This run uses the IHP SG13G2 PDK with a modified .lib file. The gates' delay, capacitance and power values were changed, so the results differ from those of the original IHP SG13G2. The other PDK files (.lef, .gds, wire RC) are unchanged.

--- config.mk ---
export PLATFORM = ihp-sg13g2
export DESIGN_NAME = alu_issue_select
export DESIGN_NICKNAME = d
export VERILOG_FILES = /design/src/rtl/alu_issue_pkg.sv /design/src/rtl/alu_issue_select_pick.sv /design/src/rtl/alu_issue_select.sv
export SDC_FILE = /design/constraint.sdc
export NUM_CORES = 2
export LEC_CHECK = 0
export BUFFER_PORTS_ARGS = -buffer_cell sg13g2_buf_1
export CORE_MARGIN = 30
export CORE_UTILIZATION = 27
export CTS_BUF_LIST = sg13g2_buf_8
export CTS_CLUSTER_SIZE = 7
export DETAILED_ROUTE_END_ITERATION = 6
export GPL_TIMING_DRIVEN = 0
export LIB_FILES = /design/modified/sg13g2_stdcell_typ_1p20V_25C.lib
export PLACE_DENSITY_LB_ADDON = 0.05
export SLEW_MARGIN = 20
export SYNTH_ARGS = -nofsm -noshare
export SYNTH_HDL_FRONTEND = slang
export SYNTH_SLANG_ARGS = --single-unit
--- constraint.sdc ---
create_clock -name i_clk -period 11 [get_ports i_clk]
set_clock_uncertainty 0.15 [all_clocks]
set_input_delay 0.55 -clock i_clk [delete_from_list [all_inputs] [get_ports i_clk]]
set_output_delay 0.55 -clock i_clk [all_outputs]
set_load 0.01 [all_outputs]
--- src/rtl/alu_issue_pkg.sv ---
// Shared constants, width helpers and the default-layout entry record for the
// ALU reservation station.
package alu_issue_pkg;

   localparam int ENTRIES_DEF   = 8;
   localparam int NUM_FU_DEF    = 2;
   localparam int TAG_W_DEF     = 6;
   localparam int PAYLOAD_W_DEF = 32;
   localparam int EXT_WK_DEF    = 2;

   function automatic int idx_w(input int n);
      return (n > 1) ? $clog2(n) : 1;
   endfunction

   function automatic int fu_w(input int n);
      return (n > 1) ? $clog2(n) : 1;
   endfunction

   localparam int FU_W_DEF = fu_w(NUM_FU_DEF);

   typedef struct packed {
      logic                     valid;
      logic [FU_W_DEF-1:0]      fu;
      logic [TAG_W_DEF-1:0]     src1_tag;
      logic [TAG_W_DEF-1:0]     src2_tag;
      logic                     rdy1;
      logic                     rdy2;
      logic                     dst_val;
      logic [TAG_W_DEF-1:0]     dst_tag;
      logic [PAYLOAD_W_DEF-1:0] payload;
   } rs_entry_t;

endpackage

--- src/rtl/alu_issue_select_pick.sv ---
// Oldest-candidate picker: a candidate wins when no other candidate is older
// than it. The age matrix is a strict order, so at most one bit is granted.
module age_matrix_pick
   import alu_issue_pkg::*;
#(
   parameter int ENTRIES = ENTRIES_DEF
) (
   input  logic [ENTRIES-1:0]              i_cand,
   input  logic [ENTRIES-1:0][ENTRIES-1:0] i_older,
   output logic [ENTRIES-1:0]              o_grant,
   output logic                            o_any
);

   // Row i of i_older marks every entry that is older than entry i.
   always_comb begin
      o_grant = '0;
      for (int i = 0; i < ENTRIES; i++) begin
         o_grant[i] = i_cand[i] & ~(|(i_cand & i_older[i]));
      end
   end

   assign o_any = |o_grant;

endmodule

--- src/rtl/alu_issue_select.sv ---
// ALU reservation station with tag wakeup (external and self) and a registered
// oldest-first issue port per ALU.
module alu_issue_select
   import alu_issue_pkg::*;
#(
   parameter int  ENTRIES   = ENTRIES_DEF,
   parameter int  NUM_FU    = NUM_FU_DEF,
   parameter int  TAG_W     = TAG_W_DEF,
   parameter int  PAYLOAD_W = PAYLOAD_W_DEF,
   parameter int  EXT_WK    = EXT_WK_DEF,
   localparam int IDX_W     = idx_w(ENTRIES),
   localparam int FU_W      = fu_w(NUM_FU),
   localparam int CNT_W     = IDX_W + 1
) (
   input  logic                        i_clk,
   input  logic                        i_reset,
   input  logic                        i_flush,
   input  logic                        i_alloc_valid,
   output logic                        o_alloc_ready,
   input  logic [FU_W-1:0]             i_alloc_fu,
   input  logic [TAG_W-1:0]            i_alloc_src1_tag,
   input  logic [TAG_W-1:0]            i_alloc_src2_tag,
   input  logic                        i_alloc_src1_rdy,
   input  logic                        i_alloc_src2_rdy,
   input  logic                        i_alloc_dst_val,
   input  logic [TAG_W-1:0]            i_alloc_dst_tag,
   input  logic [PAYLOAD_W-1:0]        i_alloc_payload,
   input  logic [EXT_WK-1:0]           i_wk_valid,
   input  logic [EXT_WK*TAG_W-1:0]     i_wk_tag,
   input  logic [NUM_FU-1:0]           i_fu_stall,
   output logic [NUM_FU-1:0]           o_iss_valid,
   output logic [NUM_FU*PAYLOAD_W-1:0] o_iss_payload,
   output logic [NUM_FU-1:0]           o_iss_dst_val,
   output logic [NUM_FU*TAG_W-1:0]     o_iss_dst_tag,
   output logic [CNT_W-1:0]            o_count
);

   localparam int NSRC = EXT_WK + NUM_FU;

   typedef struct packed {
      logic                 valid;
      logic [FU_W-1:0]      fu;
      logic [TAG_W-1:0]     src1_tag;
      logic [TAG_W-1:0]     src2_tag;
      logic                 rdy1;
      logic                 rdy2;
      logic                 dst_val;
      logic [TAG_W-1:0]     dst_tag;
      logic [PAYLOAD_W-1:0] payload;
   } entry_t;

   entry_t                           r_ent [ENTRIES];
   logic [ENTRIES-1:0][ENTRIES-1:0]  r_older;
   logic [NUM_FU-1:0]                r_iss_valid;
   logic [NUM_FU-1:0][PAYLOAD_W-1:0] r_iss_payload;
   logic [NUM_FU-1:0]                r_iss_dst_val;
   logic [NUM_FU-1:0][TAG_W-1:0]     r_iss_dst_tag;

   logic [ENTRIES-1:0]               w_valid;
   logic [ENTRIES-1:0]               w_ent_rdy;
   logic [ENTRIES-1:0]               w_granted;
   logic [ENTRIES-1:0]               w_hit1;
   logic [ENTRIES-1:0]               w_hit2;
   logic [IDX_W-1:0]                 w_free_idx;
   logic [CNT_W-1:0]                 w_count;
   logic                             w_alloc_fire;
   logic                             w_alloc_hit1;
   logic                             w_alloc_hit2;
   logic [NUM_FU-1:0][ENTRIES-1:0]   w_cand;
   logic [NUM_FU-1:0][ENTRIES-1:0]   w_grant;
   logic [NUM_FU-1:0]                w_gany;
   logic [NUM_FU-1:0]                w_g_dst_val;
   logic [NUM_FU-1:0][PAYLOAD_W-1:0] w_g_payload;
   logic [NUM_FU-1:0][TAG_W-1:0]     w_g_dst_tag;
   logic [NSRC-1:0]                  w_src_vld;
   logic [NSRC-1:0][TAG_W-1:0]       w_src_tag;
   entry_t                           w_new;

   // Occupancy, readiness and lowest-index free slot (descending scan so the lowest wins).
   always_comb begin
      w_valid    = '0;
      w_ent_rdy  = '0;
      w_count    = '0;
      w_free_idx = '0;
      for (int i = ENTRIES - 1; i >= 0; i--) begin
         w_valid[i]   = r_ent[i].valid;
         w_ent_rdy[i] = r_ent[i].valid & r_ent[i].rdy1 & r_ent[i].rdy2;
         w_count      = w_count + CNT_W'(r_ent[i].valid);
         w_free_idx   = r_ent[i].valid ? w_free_idx : IDX_W'(i);
      end
   end

   assign o_alloc_ready = ~(&w_valid);
   assign w_alloc_fire  = i_alloc_valid & o_alloc_ready & ~i_flush;
   assign o_count       = w_count;

   // Per-ALU candidate masks.
   always_comb begin
      w_cand = '0;
      for (int k = 0; k < NUM_FU; k++) begin
         for (int i = 0; i < ENTRIES; i++) begin
            w_cand[k][i] = w_ent_rdy[i] & (r_ent[i].fu == FU_W'(k)) & ~i_fu_stall[k];
         end
      end
   end

   for (genvar k = 0; k < NUM_FU; k++) begin : g_pick
      age_matrix_pick #(.ENTRIES(ENTRIES)) u_pick (
         .i_cand  (w_cand[k]),
         .i_older (r_older),
         .o_grant (w_grant[k]),
         .o_any   (w_gany[k])
      );
   end

   // Granted-entry fields per ALU and the combined wakeup source list.
   always_comb begin
      w_granted   = '0;
      w_g_payload = '0;
      w_g_dst_val = '0;
      w_g_dst_tag = '0;
      w_src_vld   = '0;
      w_src_tag   = '0;
      for (int k = 0; k < NUM_FU; k++) begin
         for (int i = 0; i < ENTRIES; i++) begin
            w_granted[i]   = w_granted[i] | w_grant[k][i];
            w_g_payload[k] = w_g_payload[k] | ({PAYLOAD_W{w_grant[k][i]}} & r_ent[i].payload);
            w_g_dst_val[k] = w_g_dst_val[k] | (w_grant[k][i] & r_ent[i].dst_val);
            w_g_dst_tag[k] = w_g_dst_tag[k] | ({TAG_W{w_grant[k][i]}} & r_ent[i].dst_tag);
         end
      end
      for (int s = 0; s < EXT_WK; s++) begin
         w_src_vld[s] = i_wk_valid[s];
         w_src_tag[s] = i_wk_tag[s*TAG_W +: TAG_W];
      end
      for (int k = 0; k < NUM_FU; k++) begin
         w_src_vld[EXT_WK+k] = w_gany[k] & w_g_dst_val[k];
         w_src_tag[EXT_WK+k] = w_g_dst_tag[k];
      end
   end

   // Tag match against resident entries and against the allocating op (bypass).
   always_comb begin
      w_hit1       = '0;
      w_hit2       = '0;
      w_alloc_hit1 = 1'b0;
      w_alloc_hit2 = 1'b0;
      for (int s = 0; s < NSRC; s++) begin
         for (int i = 0; i < ENTRIES; i++) begin
            w_hit1[i] = w_hit1[i] | (w_src_vld[s] & (r_ent[i].src1_tag == w_src_tag[s]));
            w_hit2[i] = w_hit2[i] | (w_src_vld[s] & (r_ent[i].src2_tag == w_src_tag[s]));
         end
         w_alloc_hit1 = w_alloc_hit1 | (w_src_vld[s] & (i_alloc_src1_tag == w_src_tag[s]));
         w_alloc_hit2 = w_alloc_hit2 | (w_src_vld[s] & (i_alloc_src2_tag == w_src_tag[s]));
      end
      w_new          = '0;
      w_new.valid    = 1'b1;
      w_new.fu       = i_alloc_fu;
      w_new.src1_tag = i_alloc_src1_tag;
      w_new.src2_tag = i_alloc_src2_tag;
      w_new.rdy1     = i_alloc_src1_rdy | w_alloc_hit1;
      w_new.rdy2     = i_alloc_src2_rdy | w_alloc_hit2;
      w_new.dst_val  = i_alloc_dst_val;
      w_new.dst_tag  = i_alloc_dst_tag;
      w_new.payload  = i_alloc_payload;
   end

   // Entry storage and age matrix; a new entry is younger than every resident one.
   always_ff @(posedge i_clk or posedge i_reset) begin
      if (i_reset) begin
         for (int i = 0; i < ENTRIES; i++) begin
            r_ent[i] <= '0;
         end
         r_older <= '0;
      end else if (i_flush) begin
         for (int i = 0; i < ENTRIES; i++) begin
            r_ent[i].valid <= 1'b0;
         end
      end else begin
         for (int i = 0; i < ENTRIES; i++) begin
            if (w_alloc_fire && (w_free_idx == IDX_W'(i))) begin
               r_ent[i]   <= w_new;
               r_older[i] <= w_valid;
            end else begin
               r_ent[i].valid <= r_ent[i].valid & ~w_granted[i];
               r_ent[i].rdy1  <= r_ent[i].rdy1 | w_hit1[i];
               r_ent[i].rdy2  <= r_ent[i].rdy2 | w_hit2[i];
            end
            if (w_alloc_fire) begin
               r_older[i][w_free_idx] <= 1'b0;
            end
         end
      end
   end

   // Issue ports: payload and destination hold their value when no grant.
   always_ff @(posedge i_clk or posedge i_reset) begin
      if (i_reset) begin
         r_iss_valid   <= '0;
         r_iss_payload <= '0;
         r_iss_dst_val <= '0;
         r_iss_dst_tag <= '0;
      end else if (i_flush) begin
         r_iss_valid   <= '0;
         r_iss_payload <= '0;
         r_iss_dst_val <= '0;
         r_iss_dst_tag <= '0;
      end else begin
         for (int k = 0; k < NUM_FU; k++) begin
            r_iss_valid[k] <= w_gany[k];
            if (w_gany[k]) begin
               r_iss_payload[k] <= w_g_payload[k];
               r_iss_dst_val[k] <= w_g_dst_val[k];
               r_iss_dst_tag[k] <= w_g_dst_tag[k];
            end
         end
      end
   end

   assign o_iss_valid   = r_iss_valid;
   assign o_iss_payload = r_iss_payload;
   assign o_iss_dst_val = r_iss_dst_val;
   assign o_iss_dst_tag = r_iss_dst_tag;

endmodule

--- ihp-sg13g2_excerpts/config.mk ---
# Some lines of ihp-sg13g2/config.mk
# A value set with ?= is a default, which the design's own settings replace.
export DONT_USE_CELLS += \
sg13g2_lgcp_1 \
sg13g2_sighold \
sg13g2_slgcp_1 \
sg13g2_dfrbp_2
export IO_PLACER_V ?= Metal2
export IO_PLACER_H ?= Metal3
export MIN_ROUTING_LAYER    ?= Metal2
export MAX_ROUTING_LAYER    ?= Metal5
--- ihp-sg13g2_excerpts/tech.lef ---
# Some lines of ihp-sg13g2/lef/sg13g2_tech.lef
LAYER Metal1
  TYPE ROUTING ;
  DIRECTION HORIZONTAL ;
  PITCH 0.42 ;
  WIDTH 0.16 ;
END Metal1
LAYER Metal2
  TYPE ROUTING ;
  DIRECTION VERTICAL ;
  PITCH 0.48 ;
  WIDTH 0.20 ;
END Metal2
LAYER Metal3
  TYPE ROUTING ;
  DIRECTION HORIZONTAL ;
  PITCH 0.42 ;
  WIDTH 0.20 ;
END Metal3
LAYER Metal4
  TYPE ROUTING ;
  DIRECTION VERTICAL ;
  PITCH 0.48 ;
  WIDTH 0.20 ;
END Metal4
LAYER Metal5
  TYPE ROUTING ;
  DIRECTION HORIZONTAL ;
  PITCH 0.42 ;
  WIDTH 0.20 ;
END Metal5
# Some lines of ihp-sg13g2/lef/sg13g2_stdcell.lef
SITE CoreSite
  CLASS CORE ;
  SIZE 0.48 BY 3.78 ;
END CoreSite
--- ihp-sg13g2_excerpts/setRC.tcl ---
# Some lines of ihp-sg13g2/setRC.tcl
# kohm/um and pF/um, for estimates until the routed wires are extracted.
set_layer_rc -layer Metal2 -resistance 2.53519E-03 -capacitance 1.69121E-04
set_layer_rc -layer Metal3 -resistance 1.54329E-03 -capacitance 1.82832E-04
set_layer_rc -layer Metal4 -resistance 6.31424E-04 -capacitance 1.66454E-04
set_layer_rc -layer Metal5 -resistance 6.84051E-04 -capacitance 8.57431E-05
set_wire_rc -signal -resistance 2.07259E-03 -capacitance 1.73072E-04
set_wire_rc -clock -resistance 2.48603E-03 -capacitance 1.44812E-04
--- ihp-sg13g2_excerpts/modified/cells.lib ---
/* modified .lib: these are not the original PDK's values */
/* Excerpt of the modified library that the flow read. Cells: for some kinds of gate, the type with
   the most instances after synthesis. It also covers part of the worst setup path after layout.
   Delay tables are given for some arcs of that path, cut to the rows and columns near its slews and
   loads. Where several tables fit an arc's edges, the slowest sets its delay; tables that set no
   delay on this path are left out. The other tables are samples, cut to their first index points.
   Other cells, attributes and tables are omitted. */
/* /design/modified/sg13g2_stdcell_typ_1p20V_25C.lib (modified) */
library (sg13g2_stdcell_typ_1p20V_25C) {
  delay_model : table_lookup;
  capacitive_load_unit (1,pf);
  leakage_power_unit : "1pW";
  time_unit : "1ns";
  voltage_unit : "1V";
  input_threshold_pct_fall : 50;
  input_threshold_pct_rise : 50;
  nom_voltage : 1.2;
  output_threshold_pct_fall : 50;
  output_threshold_pct_rise : 50;
  slew_lower_threshold_pct_fall : 20;
  slew_lower_threshold_pct_rise : 20;
  slew_upper_threshold_pct_fall : 80;
  slew_upper_threshold_pct_rise : 80;
  power_lut_template (POWER_7x7ds1) {
    variable_1 : input_transition_time;
    variable_2 : total_output_net_capacitance;
  }
  lu_table_template (TIMING_DELAY_7x7ds1) {
    variable_1 : input_net_transition;
    variable_2 : total_output_net_capacitance;
  }
  power_lut_template (passive_POWER_7x1ds1) {
    variable_1 : input_transition_time;
  }
  cell (sg13g2_a221oi_1) {
    area : 14.5152;
    pin (Y) {
      direction : "output";
      function : "!((A1*A2)+(B1*B2)+C1)";
      max_capacitance : 0.3;
      timing () {
        related_pin : "C1";
        timing_sense : negative_unate;
        timing_type : combinational;
        when : "(!A1 * !A2 * B1 * !B2)";
        cell_fall (TIMING_DELAY_7x7ds1) {
          index_1 ("0.3294, 0.6408, 1.263");
          index_2 ("0.001, 0.0234, 0.039");
          values ( \
            "0.142687, 0.369607, 0.467378", \
            "0.183232, 0.504569, 0.637992", \
            "0.231527, 0.691017, 0.882224" \
          );
        }
      }
    }
    pin (A1) {
      direction : "input";
      capacitance : 0.00264023;
    }
    pin (A2) {
      direction : "input";
      capacitance : 0.0026722;
    }
    pin (B1) {
      direction : "input";
      capacitance : 0.00260283;
    }
    pin (B2) {
      direction : "input";
      capacitance : 0.00268833;
    }
    pin (C1) {
      direction : "input";
      capacitance : 0.00254175;
    }
  }
  cell (sg13g2_a22oi_1) {
    area : 10.8486;
    cell_leakage_power : 101.371;
    pin (Y) {
      direction : "output";
      function : "!((A1*A2)+(B1*B2))";
      max_capacitance : 0.3;
    }
    pin (A1) {
      direction : "input";
      capacitance : 0.00276221;
    }
    pin (A2) {
      direction : "input";
      capacitance : 0.00275516;
    }
    pin (B1) {
      direction : "input";
      capacitance : 0.0027037;
    }
    pin (B2) {
      direction : "input";
      capacitance : 0.0026837;
    }
  }
  cell (sg13g2_and4_1) {
    area : 14.5152;
    cell_leakage_power : 97.2218;
    pin (X) {
      direction : "output";
      function : "(A*B*C*D)";
      max_capacitance : 0.3;
      timing () {
        related_pin : "B";
        timing_sense : positive_unate;
        timing_type : combinational;
        cell_fall (TIMING_DELAY_7x7ds1) {
          index_1 ("0.174, 0.3294, 0.6408");
          index_2 ("0.0234, 0.039, 0.0648");
          values ( \
            "0.188017, 0.222523, 0.278829", \
            "0.2272, 0.261867, 0.318287", \
            "0.281737, 0.317425, 0.373205" \
          );
        }
      }
    }
    pin (A) {
      direction : "input";
      capacitance : 0.00279633;
    }
    pin (B) {
      direction : "input";
      capacitance : 0.00294503;
    }
    pin (C) {
      direction : "input";
      capacitance : 0.0029396;
    }
    pin (D) {
      direction : "input";
      capacitance : 0.002949;
    }
  }
  cell (sg13g2_buf_1) {
    area : 7.2576;
    cell_leakage_power : 81.6346;
    pin (X) {
      direction : "output";
      function : "A";
      max_capacitance : 0.3;
      timing () {
        related_pin : "A";
        timing_sense : positive_unate;
        timing_type : combinational;
        cell_fall (TIMING_DELAY_7x7ds1) {
          index_1 ("0.0186, 0.0966");
          index_2 ("0.0648, 0.108");
          values ( \
            "0.244205, 0.361298", \
            "0.28612, 0.403228" \
          );
        }
      }
    }
    pin (A) {
      direction : "input";
      capacitance : 0.0026029;
    }
  }
  cell (sg13g2_dfrbpq_1) {
    area : 48.9888;
    cell_leakage_power : 576.883;
    pin (Q) {
      direction : "output";
      function : "IQ";
      max_capacitance : 0.3;
      timing () {
        related_pin : "CLK";
        timing_sense : non_unate;
        timing_type : rising_edge;
        cell_rise (TIMING_DELAY_7x7ds1) {
          index_1 ("0.0186, 0.0966");
          index_2 ("0.0234, 0.039");
          values ( \
            "0.316825, 0.378767", \
            "0.371374, 0.433482" \
          );
        }
      }
    }
    pin (CLK) {
      direction : "input";
      capacitance : 0.00271429;
      internal_power () {
        rise_power (passive_POWER_7x1ds1) {
          index_1 ("0.0186, 0.0966, 0.174");
          values ( \
            "0.00806416, 0.00778216, 0.00780144" \
          );
        }
      }
    }
    pin (D) {
      direction : "input";
      capacitance : 0.00139123;
    }
    pin (RESET_B) {
      direction : "input";
      capacitance : 0.00498493;
    }
    ff (IQ,IQN) {
      clear : "RESET_B'";
      clocked_on : "CLK";
      next_state : "D";
    }
  }
  cell (sg13g2_inv_1) {
    area : 5.4432;
    cell_leakage_power : 38.432;
    pin (Y) {
      direction : "output";
      function : "!(A)";
      max_capacitance : 0.3;
      timing () {
        related_pin : "A";
        timing_sense : negative_unate;
        timing_type : combinational;
        cell_rise (TIMING_DELAY_7x7ds1) {
          index_1 ("0.0186, 0.0966, 0.174");
          index_2 ("0.001, 0.0234, 0.039");
          values ( \
            "0.0213873, 0.0882928, 0.133262", \
            "0.0414267, 0.132474, 0.179236", \
            "0.0514377, 0.167471, 0.219686" \
          );
        }
      }
    }
    pin (A) {
      direction : "input";
      capacitance : 0.00312552;
    }
  }
  cell (sg13g2_mux2_1) {
    area : 18.144;
    cell_leakage_power : 160.12;
    pin (X) {
      direction : "output";
      function : "(!S*A0)+(S*A1)";
      max_capacitance : 0.3;
      timing () {
        related_pin : "A0";
        timing_sense : positive_unate;
        timing_type : combinational;
        cell_rise (TIMING_DELAY_7x7ds1) {
          index_1 ("0.0186, 0.0966");
          index_2 ("0.001, 0.0234");
          values ( \
            "0.080873, 0.153164", \
            "0.117227, 0.189858" \
          );
        }
      }
      internal_power () {
        related_pin : "S";
        rise_power (POWER_7x7ds1) {
          index_1 ("0.0186, 0.0966");
          index_2 ("0.001, 0.0234, 0.039");
          values ( \
            "0.00735218, 0.00766047, 0.00768274", \
            "0.0072782, 0.00757085, 0.00761816" \
          );
        }
      }
    }
    pin (A0) {
      direction : "input";
      capacitance : 0.00272494;
    }
    pin (A1) {
      direction : "input";
      capacitance : 0.00282692;
    }
    pin (S) {
      direction : "input";
      capacitance : 0.0049493;
    }
  }
  cell (sg13g2_nand2b_1) {
    area : 9.072;
    pin (Y) {
      direction : "output";
      function : "!(!A_N*B)";
      max_capacitance : 0.3;
      timing () {
        related_pin : "B";
        timing_sense : negative_unate;
        timing_type : combinational;
        cell_fall (TIMING_DELAY_7x7ds1) {
          index_1 ("0.3294, 0.6408");
          index_2 ("0.001, 0.0234");
          values ( \
            "0.0930674, 0.247272", \
            "0.117686, 0.325965" \
          );
        }
      }
    }
    pin (A_N) {
      direction : "input";
      capacitance : 0.00264577;
    }
    pin (B) {
      direction : "input";
      capacitance : 0.00356994;
    }
  }
  cell (sg13g2_nand4_1) {
    area : 10.8864;
    cell_leakage_power : 91.5718;
    pin (Y) {
      direction : "output";
      function : "!(A*B*C*D)";
      max_capacitance : 0.3;
    }
    pin (A) {
      direction : "input";
      capacitance : 0.00338782;
    }
    pin (B) {
      direction : "input";
      capacitance : 0.0035522;
    }
    pin (C) {
      direction : "input";
      capacitance : 0.0035743;
    }
    pin (D) {
      direction : "input";
      capacitance : 0.00353922;
    }
  }
  cell (sg13g2_nor2_1) {
    area : 7.2576;
    cell_leakage_power : 46.4372;
    pin (Y) {
      direction : "output";
      function : "!(A+B)";
      max_capacitance : 0.3;
    }
    pin (A) {
      direction : "input";
      capacitance : 0.00297987;
    }
    pin (B) {
      direction : "input";
      capacitance : 0.00286068;
    }
  }
  cell (sg13g2_nor3_2) {
    area : 16.3296;
    pin (Y) {
      direction : "output";
      function : "!(A+B+C)";
      max_capacitance : 0.6;
      timing () {
        related_pin : "B";
        timing_sense : negative_unate;
        timing_type : combinational;
        cell_rise (TIMING_DELAY_7x7ds1) {
          index_1 ("0.0966, 0.174");
          index_2 ("0.0468, 0.078, 0.1296");
          values ( \
            "0.337291, 0.492996, 0.749746", \
            "0.366883, 0.522885, 0.779663" \
          );
        }
      }
    }
    pin (A) {
      direction : "input";
      capacitance : 0.0056445;
    }
    pin (B) {
      direction : "input";
      capacitance : 0.00563676;
    }
    pin (C) {
      direction : "input";
      capacitance : 0.00546041;
    }
  }
  cell (sg13g2_o21ai_1) {
    area : 9.072;
    cell_leakage_power : 111.443;
    pin (Y) {
      direction : "output";
      function : "!((A1+A2)*B1)";
      max_capacitance : 0.3;
      timing () {
        related_pin : "A1";
        timing_sense : negative_unate;
        timing_type : combinational;
        cell_rise (TIMING_DELAY_7x7ds1) {
          index_1 ("0.0186, 0.0966");
          index_2 ("0.001, 0.0234, 0.039");
          values ( \
            "0.078873, 0.26388, 0.390561", \
            "0.112511, 0.302118, 0.429133" \
          );
        }
      }
    }
    pin (A1) {
      direction : "input";
      capacitance : 0.00354013;
    }
    pin (A2) {
      direction : "input";
      capacitance : 0.00350763;
    }
    pin (B1) {
      direction : "input";
      capacitance : 0.00337011;
    }
  }
  cell (sg13g2_or2_1) {
    area : 9.072;
    cell_leakage_power : 104.554;
    pin (X) {
      direction : "output";
      function : "(A+B)";
      max_capacitance : 0.3;
      timing () {
        related_pin : "A";
        timing_sense : positive_unate;
        timing_type : combinational;
        cell_rise (TIMING_DELAY_7x7ds1) {
          index_1 ("0.0186, 0.0966");
          index_2 ("0.001, 0.0234, 0.039");
          values ( \
            "0.0856774, 0.185958, 0.251976", \
            "0.142166, 0.243243, 0.309341" \
          );
        }
      }
    }
    pin (A) {
      direction : "input";
      capacitance : 0.00212313;
    }
    pin (B) {
      direction : "input";
      capacitance : 0.00197552;
    }
  }
  cell (sg13g2_xnor2_1) {
    area : 14.5152;
    cell_leakage_power : 134.389;
    pin (Y) {
      direction : "output";
      function : "!(A^B)";
      max_capacitance : 0.3;
      timing () {
        related_pin : "B";
        timing_sense : positive_unate;
        timing_type : combinational;
        when : "A";
        cell_rise (TIMING_DELAY_7x7ds1) {
          index_1 ("0.3294, 0.6408, 1.263");
          index_2 ("0.001, 0.0234, 0.039");
          values ( \
            "0.262671, 0.38675, 0.461493", \
            "0.335321, 0.470991, 0.546052", \
            "0.430421, 0.587484, 0.664469" \
          );
        }
      }
      internal_power () {
        related_pin : "B";
        rise_power (POWER_7x7ds1) {
          index_1 ("0.0186, 0.0966, 0.174");
          index_2 ("0.001, 0.0234, 0.039");
          values ( \
            "0.00469325, 0.00467374, 0.00456727", \
            "0.00449431, 0.00458732, 0.00456472", \
            "0.0044976, 0.00459555, 0.0045631" \
          );
        }
      }
    }
    pin (A) {
      direction : "input";
      capacitance : 0.00601532;
    }
    pin (B) {
      direction : "input";
      capacitance : 0.00544449;
    }
  }
}
(results with the modified .lib)
# Word-level counts from Yosys, hierarchy flattened
# Cells that the tools add are included.
dict set report word_totals {
  in_bits 74
  out_inout_bits 85
  reg_bits 584
  elab_cells 661
}
dict set report op_classes {
  muxes 68
  magnitude_cmp 2
  reduce_logical 39
  addsub 7
  eq_ne 79
  bitwise 379
}
# cell n
set op_table {}
lappend op_table {{$and A32 B32 Y32} 16}
lappend op_table {{$or A32 B32 Y32} 14}
lappend op_table {{$eq A6 B6 Y1} 72}
lappend op_table {{$and A8 B8 Y8} 24}
lappend op_table {{$mux W8} 24}
lappend op_table {{$and A1 B1 Y1} 164}
lappend op_table {{$reduce_or A8 Y1} 18}
lappend op_table {{$and A6 B6 Y6} 16}
lappend op_table {{$or A1 B1 Y1} 94}
lappend op_table {{$or A6 B6 Y6} 14}
lappend op_table {{$mux W32} 2}
lappend op_table {{$mux W64} 1}
lappend op_table {{$not A1 Y1} 36}
lappend op_table {{$mux W3} 8}
lappend op_table {{$mux W2} 10}
lappend op_table {{$mux W1} 19}
lappend op_table {{$add A4 B1 Y4} 4}
lappend op_table {{$reduce_and A2 Y1} 8}
lappend op_table {{$eq A3 B3 Y1 const B} 4}
lappend op_table {{$mux W12} 1}
lappend op_table {{$mux W6} 2}
lappend op_table {{$logic_and A1 B1 Y1} 9}
lappend op_table {{$not A8 Y8} 1}
lappend op_table {{$reduce_and A8 Y1} 1}
lappend op_table {{10 further kinds} 12}

# Logic depth before layout (Yosys ltp)
dict set report logic_depth {
  ltp_word 22
  mapped_depth 18
  ltp_nobuf 11
}

# By module
# A second synthesis with hierarchy kept.
dict set report hier_totals {
  hier_cells 3086
  area_unflattened_um2 57972.0
}
# module area_per_inst_um2 seq_area_each_um2 cells_per_inst n_inst
set by_module_without_submodules {}
lappend by_module_without_submodules {alu_issue_select 56617.0 28609.5 2948 1}
lappend by_module_without_submodules {age_matrix_pick 677.5 0.0 69 2}

# Least setup slack after synthesis
# Ideal clock, no wire load.
dict set report synth_timing {
  path_kind {in2reg}
  start {input port i_fu_stall[0]}
  end {register r_ent[40] in the netlist's numbering}
  arrival_ns 2.873
  cell_stages 16
  setup_time_ns 0.181
  slack_ns 7.795
  path_cell_list {buf_8 -> buf_16 -> nor4_2 -> a22oi_1 -> and4_2 -> buf_8 -> buf_16 -> a22oi_1 -> and4_2 -> buf_16 -> xnor2_1 -> nor3_1 -> a221oi_1 -> buf_2 -> nor2b_2 -> or3_1}
}
dict set report synth_via {
  elab_chain_cells 20
  elab_cells_between_ends 84
}
# element line
set synth_rtl {}
lappend synth_rtl {{start, declared} alu_issue_select.sv:30} ;# input logic [NUM_FU-1:0] i_fu_stall,
lappend synth_rtl {{$not A1 Y1 (*)} alu_issue_select.sv:102} ;# w_cand[k][i] = w_ent_rdy[i] & (r_ent[i].fu == FU_W'(k)) & ~i_fu_stall[k];
lappend synth_rtl {{$and A1 B1 Y1} alu_issue_select.sv:102}
lappend synth_rtl {{$and A8 B8 Y8} alu_issue_select_pick.sv:18} ;# o_grant[i] = i_cand[i] & ~(|(i_cand & i_older[i]));
lappend synth_rtl {{$reduce_or A8 Y1} alu_issue_select_pick.sv:18}
lappend synth_rtl {{$not A1 Y1} alu_issue_select_pick.sv:18}
lappend synth_rtl {{$and A1 B1 Y1} alu_issue_select_pick.sv:18}
lappend synth_rtl {{$and A6 B6 Y6 / $and A1 B1 Y1 (equally long branches)} {alu_issue_select.sv:129, alu_issue_select.sv:128}}
lappend synth_rtl {{$or A6 B6 Y6 / $or A1 B1 Y1 (equally long branches) (7 in series)} {alu_issue_select.sv:129, alu_issue_select.sv:128}}
lappend synth_rtl {{$eq A6 B6 Y1 (tied with other cells)} alu_issue_select.sv:150} ;# w_hit1[i] = w_hit1[i] | (w_src_vld[s] & (r_ent[i].src1_tag == w_src_tag[s]));
lappend synth_rtl {{$and A1 B1 Y1 (on tied branches)} {alu_issue_select.sv:150, alu_issue_select.sv:153}}
lappend synth_rtl {{$or A1 B1 Y1 (on tied branches) (2 in series)} {alu_issue_select.sv:150, alu_issue_select.sv:153}}
lappend synth_rtl {{$or A1 B1 Y1 (on tied branches)} {alu_issue_select.sv:186, alu_issue_select.sv:161}}
lappend synth_rtl {{$mux W2 (*)} alu_issue_select.sv:181} ;# if (w_alloc_fire && (w_free_idx == IDX_W'(i))) begin
lappend synth_rtl {{end signal, assigned by index} alu_issue_select.sv:182} ;# r_ent[i] <= w_new;
lappend synth_rtl {{end, declared} alu_issue_select.sv:52} ;# entry_t r_ent [ENTRIES];
# Mark *: on every way between the ends. The rest lies on a longest branch, timed or not.
# A chain may end at the register's enable or synchronous reset.

# Worst setup path after layout
dict set report layout_timing {
  start {register r_ent[164] in the netlist's numbering}
  end {register r_ent[204] in the netlist's numbering}
}
dict set report layout_via {
  elab_chain_cells 22
  elab_cells_between_ends 161
}
# element line
set layout_rtl {}
lappend layout_rtl {{$and A1 B1 Y1 (2 in series)} alu_issue_select.sv:87} ;# w_ent_rdy[i] = r_ent[i].valid & r_ent[i].rdy1 & r_ent[i].rdy2;
lappend layout_rtl {{$and A1 B1 Y1 (2 in series)} alu_issue_select.sv:102}
lappend layout_rtl {{$and A8 B8 Y8} alu_issue_select_pick.sv:18}
lappend layout_rtl {{$reduce_or A8 Y1} alu_issue_select_pick.sv:18}
lappend layout_rtl {{$not A1 Y1} alu_issue_select_pick.sv:18}
lappend layout_rtl {{$and A1 B1 Y1} alu_issue_select_pick.sv:18}
lappend layout_rtl {{$and A6 B6 Y6 / $and A1 B1 Y1 (equally long branches)} {alu_issue_select.sv:129, alu_issue_select.sv:128}}
lappend layout_rtl {{$or A6 B6 Y6 / $or A1 B1 Y1 (equally long branches) (7 in series)} {alu_issue_select.sv:129, alu_issue_select.sv:128}}
lappend layout_rtl {{$eq A6 B6 Y1 (tied with other cells)} alu_issue_select.sv:151} ;# w_hit2[i] = w_hit2[i] | (w_src_vld[s] & (r_ent[i].src2_tag == w_src_tag[s]));
lappend layout_rtl {{$and A1 B1 Y1 (on tied branches)} {alu_issue_select.sv:151, alu_issue_select.sv:154}}
lappend layout_rtl {{$or A1 B1 Y1 (on tied branches) (2 in series)} {alu_issue_select.sv:151, alu_issue_select.sv:154}}
lappend layout_rtl {{$or A1 B1 Y1 (on tied branches)} {alu_issue_select.sv:187, alu_issue_select.sv:162}}
lappend layout_rtl {{$mux W2 (*)} alu_issue_select.sv:181}
# Marks and branches as above.

# Cells and area after synthesis, for the excerpt's cell types
# cell n area_um2
set synth_cells_by_type {}
lappend synth_cells_by_type {dfrbpq_1 584 28609.5}
lappend synth_cells_by_type {mux2_1 412 7475.3}
lappend synth_cells_by_type {a22oi_1 347 3764.5}
lappend synth_cells_by_type {buf_1 304 2206.3}
lappend synth_cells_by_type {xnor2_1 291 4223.9}
lappend synth_cells_by_type {nand4_1 135 1469.7}
lappend synth_cells_by_type {nor2_1 110 798.3}
lappend synth_cells_by_type {inv_1 53 288.5}
lappend synth_cells_by_type {o21ai_1 41 372.0}
lappend synth_cells_by_type {and4_1 33 479.0}
lappend synth_cells_by_type {a221oi_1 21 304.8}
lappend synth_cells_by_type {or2_1 13 117.9}
lappend synth_cells_by_type {nand2b_1 12 108.9}
lappend synth_cells_by_type {nor3_2 3 49.0}
lappend synth_cells_by_type {{types not in the excerpt (23)} 691 8141.2}
lappend synth_cells_by_type {total 3050 58408.7}

# Worst setup path after layout, arc by arc
# Extracted parasitics: loads include the wires, and delays are computed at the effective capacitance, not at the whole load.
dict set report layout_launch {
  path_kind {reg2reg}
  launch_clock_arrival_ns 0.5439
}
# cell pins edges input_wire_delay_ns input_transition_ns output_load_pF arc_delay_ns
set layout_path_arcs {}
lappend layout_path_arcs {dfrbpq_1 {CLK -> Q} {rise -> rise} 0.0000 0.0443 0.0327 0.3714}
lappend layout_path_arcs {buf_8 {A -> X} {rise -> rise} 0.0006 0.1975 0.0380 0.1691}
lappend layout_path_arcs {buf_1 {A -> X} {rise -> rise} 0.0003 0.0476 0.0667 0.3017}
lappend layout_path_arcs {nand2b_1 {B -> Y} {rise -> fall} 0.0012 0.3361 0.0098 0.1542}
lappend layout_path_arcs {nor3_2 {B -> Y} {fall -> rise} 0.0001 0.1040 0.0553 0.3810}
lappend layout_path_arcs {a22oi_1 {B1 -> Y} {rise -> fall} 0.0018 0.4191 0.0039 0.2302}
lappend layout_path_arcs {and4_1 {B -> X} {fall -> fall} 0.0000 0.1805 0.0277 0.1986}
lappend layout_path_arcs {buf_4 {A -> X} {fall -> fall} 0.0012 0.0929 0.0485 0.1594}
lappend layout_path_arcs {buf_4 {A -> X} {fall -> fall} 0.0009 0.0634 0.0207 0.1191}
lappend layout_path_arcs {buf_1 {A -> X} {fall -> fall} 0.0001 0.0378 0.0821 0.2982}
lappend layout_path_arcs {a22oi_1 {A2 -> Y} {fall -> rise} 0.0063 0.3138 0.0051 0.2865}
lappend layout_path_arcs {and4_1 {D -> X} {rise -> rise} 0.0000 0.2192 0.0110 0.2305}
lappend layout_path_arcs {buf_8 {A -> X} {rise -> rise} 0.0001 0.0688 0.0767 0.1312}
lappend layout_path_arcs {buf_1 {A -> X} {rise -> rise} 0.0037 0.0634 0.1307 0.5237}
lappend layout_path_arcs {buf_4 {A -> X} {rise -> rise} 0.0089 0.6502 0.0358 0.3499}
lappend layout_path_arcs {buf_1 {A -> X} {rise -> rise} 0.0002 0.0895 0.1359 0.5562}
lappend layout_path_arcs {xnor2_1 {B -> Y} {rise -> rise} 0.0022 0.6752 0.0044 0.3610}
lappend layout_path_arcs {nor4_1 {A -> Y} {rise -> fall} 0.0000 0.2771 0.0037 0.1327}
lappend layout_path_arcs {nor4_1 {D -> Y} {fall -> rise} 0.0000 0.0892 0.0296 0.4936}
lappend layout_path_arcs {a221oi_1 {C1 -> Y} {rise -> fall} 0.0012 0.6019 0.0022 0.1952}
dict set report layout_path_end {
  arrival_ns 6.2164
  t_required_ns 11.0977
  slack_ns 4.8813
}

(results with the modified .lib)
==> impl_metrics.prom <==
# TYPE chip_impl_metric gauge
chip_impl_metric{name="clock_tree.buffer_depth",unit=""} 3
chip_impl_info{name="synth-main-ff-cell",value="dfrbpq_1"} 1
chip_impl_metric{name="placed_cell_area",unit="mm2"} 0.0615
chip_impl_metric{name="fmaxAchievable",unit="GHz"} 0.163
chip_impl_metric{name="antenna_found_initial",unit=""} 4
chip_impl_info{name="failing_checks",value="max-fanout violations"} 1
chip_impl_metric{name="drt_first_iter_violations",unit=""} 2397
chip_impl_metric{name="post-synth-top-area-fraction",unit=""} 0.490
chip_impl_info{name="timing.hold.worst.class",value="in2reg"} 1
chip_impl_metric{name="required_time_worst_endpoint",unit="ns"} 11.10
chip_impl_metric{name="std_cell_rows",unit=""} 122
chip_impl_metric{name="final_nets",unit=""} 3654
chip_impl_metric{name="synth_fp_nets",unit=""} 3124
chip_impl_info{name="rsz0062_at_grt",value="false"} 1
chip_impl_info{name="synth.largest_area_cell",value="dfrbpq_1"} 1
chip_impl_info{name="tritoncts",value="done"} 1
chip_impl_metric{name="synthesis.area_per_instance",unit="um2"} 19.2
chip_impl_metric{name="finalInstanceArea",unit="mm2"} 0.0642
chip_impl_metric{name="synthToLayoutAreaGrowth",unit="%"} 9.91
chip_impl_metric{name="post_cts_hold_buffer_count",unit=""} 0
chip_impl_metric{name="cts_htree_levels",unit=""} 4
chip_impl_metric{name="cellInternalPower",unit="mW"} 3.20
chip_impl_metric{name="report.final.hold_viol_count",unit=""} 0
chip_impl_metric{name="detailed_route_vias_per_instance",unit=""} 7.80
chip_impl_metric{name="initial_utilization",unit=""} 0.273
chip_impl_info{name="layout_commonest_cell",value="buf_1"} 1
chip_impl_metric{name="drt_drc_violations_left",unit=""} 0
chip_impl_metric{name="synthesis.yosys.warnings",unit=""} 1
chip_impl_metric{name="power_frac_comb",unit=""} 0.131
chip_impl_metric{name="cp_data_arrival_time",unit="ns"} 6.22
chip_impl_metric{name="dpl_worst_slack",unit="ns"} 4.80
chip_impl_metric{name="drt-total-wl",unit="mm"} 236
chip_impl_metric{name="routed-via-count",unit=""} 28000
chip_impl_metric{name="ctsResizeCount",unit=""} 0
chip_impl_metric{name="synth_sequential_area_ratio",unit=""} 0.490
chip_impl_metric{name="io_pins",unit=""} 159
chip_impl_metric{name="die_area",unit="mm2"} 0.276
chip_impl_metric{name="ys_types",unit=""} 37
chip_impl_metric{name="vias_in_the_first_global_route",unit=""} 28300
chip_impl_metric{name="numCtsBuffers",unit=""} 101
chip_impl_metric{name="timing.final.crit_period",unit="ns"} 6.12
chip_impl_metric{name="first_pass_iters",unit=""} 5
chip_impl_metric{name="core_ar",unit="mm2"} 0.214
chip_impl_metric{name="power.density",unit="mW/mm2"} 67.2
chip_impl_metric{name="pwr-share-clk",unit=""} 0.316
chip_impl_metric{name="place.port_buffers",unit=""} 101
chip_impl_metric{name="worst-slew-pin-transition",unit="ns"} 0.793
chip_impl_metric{name="overall_die_height",unit="um"} 525
chip_impl_metric{name="grt_usage",unit=""} 0.109
chip_impl_metric{name="synthesis.instances",unit=""} 3050
chip_impl_metric{name="clk_pin_slew",unit="ns"} 0.04
chip_impl_metric{name="setup_viol",unit=""} 0
chip_impl_metric{name="clock_sink_count",unit=""} 584
chip_impl_metric{name="power_frac_seq",unit=""} 0.553
chip_impl_metric{name="fraction_of_final_layout_cells_sized_beyond_drive_strength_1",unit=""} 0.0685
chip_impl_metric{name="grt_pass1_wl",unit="mm"} 309
chip_impl_info{name="run_status",value="finished, violations left"} 1
chip_impl_metric{name="die_w",unit="um"} 525
chip_impl_metric{name="final_cells",unit=""} 3594
chip_impl_metric{name="finalCoreUtilization",unit=""} 0.300
chip_impl_metric{name="fin_setup_tns",unit="ns"} 0
chip_impl_info{name="final_cell_mix",value="buf_1 (731), dfrbpq_1 (584), mux2_1 (412)"} 1
chip_impl_metric{name="drv_fanout",unit=""} 2
chip_impl_info{name="worstSetupEndpointType",value="flip-flop"} 1
chip_impl_metric{name="grt_start_max_net_pins",unit=""} 17
chip_impl_metric{name="max_cap_violations",unit=""} 0
chip_impl_metric{name="routedWlPerCell",unit="um"} 65.7
chip_impl_metric{name="n_fill_cell",unit=""} 14100
chip_impl_metric{name="seq_area",unit="mm2"} 0.0286
chip_impl_info{name="worst-setup-path-type",value="reg2reg"} 1
chip_impl_metric{name="grt_overflow_total",unit=""} 0
chip_impl_metric{name="footprint_of_the_multi_input_gates",unit="mm2"} 0.0255
chip_impl_info{name="synthTopCellsByArea",value="dfrbpq_1 (49%), mux2_1 (13%), xnor2_1 (7.2%)"} 1
chip_impl_metric{name="post_cts_setup_buffer_count",unit=""} 0
chip_impl_metric{name="worstPathMaxFanout",unit=""} 8
chip_impl_metric{name="clk-insertion-delay-late",unit="ns"} 0.56
chip_impl_metric{name="slew-limit-headroom",unit=""} 0.684
chip_impl_metric{name="postSynthRegisterBits",unit=""} 584
chip_impl_metric{name="vdd_ir_drop_max",unit="V"} 0.00259
chip_impl_metric{name="leakagePower",unit="nW"} 5400
chip_impl_metric{name="timing.final.max_slew_violations",unit=""} 0
chip_impl_info{name="cts-root-buf",value="buf_8"} 1
chip_impl_metric{name="timing.reg2reg.setup_slack",unit="ns"} 4.88
chip_impl_metric{name="place_congestion",unit=""} 0.502
chip_impl_metric{name="place_inst",unit=""} 3477
chip_impl_metric{name="detailed_place_hpwl",unit="mm"} 185
chip_impl_metric{name="total_switching_power",unit="mW"} 1.11
chip_impl_metric{name="syn-cell-area",unit="mm2"} 0.0584
chip_impl_metric{name="power.share.switching",unit=""} 0.256
chip_impl_metric{name="well_tap_count",unit=""} 0
chip_impl_metric{name="timing.final.crit_share",unit=""} 0.556
chip_impl_metric{name="final_critical_path_setup_slack",unit="ns"} 4.88
chip_impl_info{name="worst_setup_path_start_kind",value="flip-flop"} 1
chip_impl_metric{name="ant_nets",unit=""} 0
==> cells by family after synthesis <==
family | after synthesis | synth area share
and+or+nand+nor | 616 | 0.105
DFF | 584 | 0.490
buffers and inverters | 478 | 0.0738
xor gates and xnor gates | 440 | 0.109
muxes | 412 | 0.128
AOI/OAI and AO/OA | 520 | 0.0945
==> registers in the layout, indices dropped and copies added (netlist names) <==
name and count:
r_older 64, o_iss_payload 64, o_iss_dst_val 2, r_ent 440
o_iss_valid 2, o_iss_dst_tag 12
==> area by class of cell <==
type / instances / area share
timing repair buffer: 427 / 0.0483
multi-input combinational: 1988 / 0.397
sequential: 584 / 0.446
antenna: 1 / 0.0000848
inverter: 56 / 0.00492
buffer: 422 / 0.0622
clock buffer: 113 / 0.0415
clock inverter: 3 / 0.000283
==> Yosys cell counts (13+ instances only) <==
library cell / count
a21o_1: 19
a21oi_1: 92
a221oi_1: 21
a22oi_1: 347
and2_1: 17
and4_1: 33
buf_1: 304
buf_2: 62
buf_4: 27
buf_8: 22
dfrbpq_1: 584
inv_1: 53
mux2_1: 412
nand2_1: 51
nand3_1: 40
nand4_1: 135
nor2_1: 110
nor2b_1: 13
nor3_1: 46
nor4_1: 104
o21ai_1: 41
or2_1: 13
xnor2_1: 291
xor2_1: 149
==> worst max-delay path, cell delays in order, from the launching register on <==
cell      delay (ns)
dfrbpq_1        0.37
buf_8           0.17
buf_1           0.30
nand2b_1        0.15
nor3_2          0.38
a22oi_1         0.23
and4_1          0.20
buf_4           0.16
buf_4           0.12
buf_1           0.30
a22oi_1         0.29
and4_1          0.23
buf_8           0.13
buf_1           0.52
buf_4           0.35
buf_1           0.56
xnor2_1         0.36
nor4_1          0.13
nor4_1          0.49
a221oi_1        0.20
==> layer usage <==
metal,routed length (um),track usage,vias up
Metal1,-,-,12500
Metal2,107000,0.237,14100
Metal3,112000,0.187,1332
Metal4,14200,0.0120,89
Metal5,2120,0.00299,-
==> power groups by stage <==
| stage | Clock, mW | Combinational (mW) | Sequential (mW) |
|---|---|---|---|
| global placement | 0 | 0.517 | 2.46 |
| CTS | 1.36 | 0.566 | 2.38 |
| global route | 1.44 | 0.619 | 2.40 |
| finish | 1.36 | 0.566 | 2.38 |
| floorplan | 0 | 0.349 | 2.41 |
| detailed placement | 0 | 0.564 | 2.40 |
==> per-stage QoR <==
| stage | hold slack [ns] | total power, mW |
|---|---|---|
| 2_1_floorplan | 0.192 | 2.75 |
| 3_3_place_gp | 0.248 | 2.97 |
| 3_5_place_dp | 0.241 | 2.97 |
| 4_1_cts | 0.0932 | 4.31 |
| 5_1_grt | 0.0952 | 4.46 |
| 6_report | 0.210 | 4.31 |
==> path summary, 6_finish.rpt <==
| kind | startpoint | endpoint | cells past startpoint |
|---|---|---|---|
| hold reg to reg | r_older[45] | r_older[45] | 1 |
| setup reg to reg | r_ent[164] | r_ent[204] | 19 |
| hold / removal | i_alloc_payload[13] | r_ent[13] | 2 |
| max in group asynchronous | i_reset | r_ent[204] | 9 |
| min in group asynchronous | i_reset | r_ent[91] | 4 |
| setup / recovery | r_ent[164] | r_ent[204] | 19 |
Note: power is estimated with default switching activity, not from simulation.
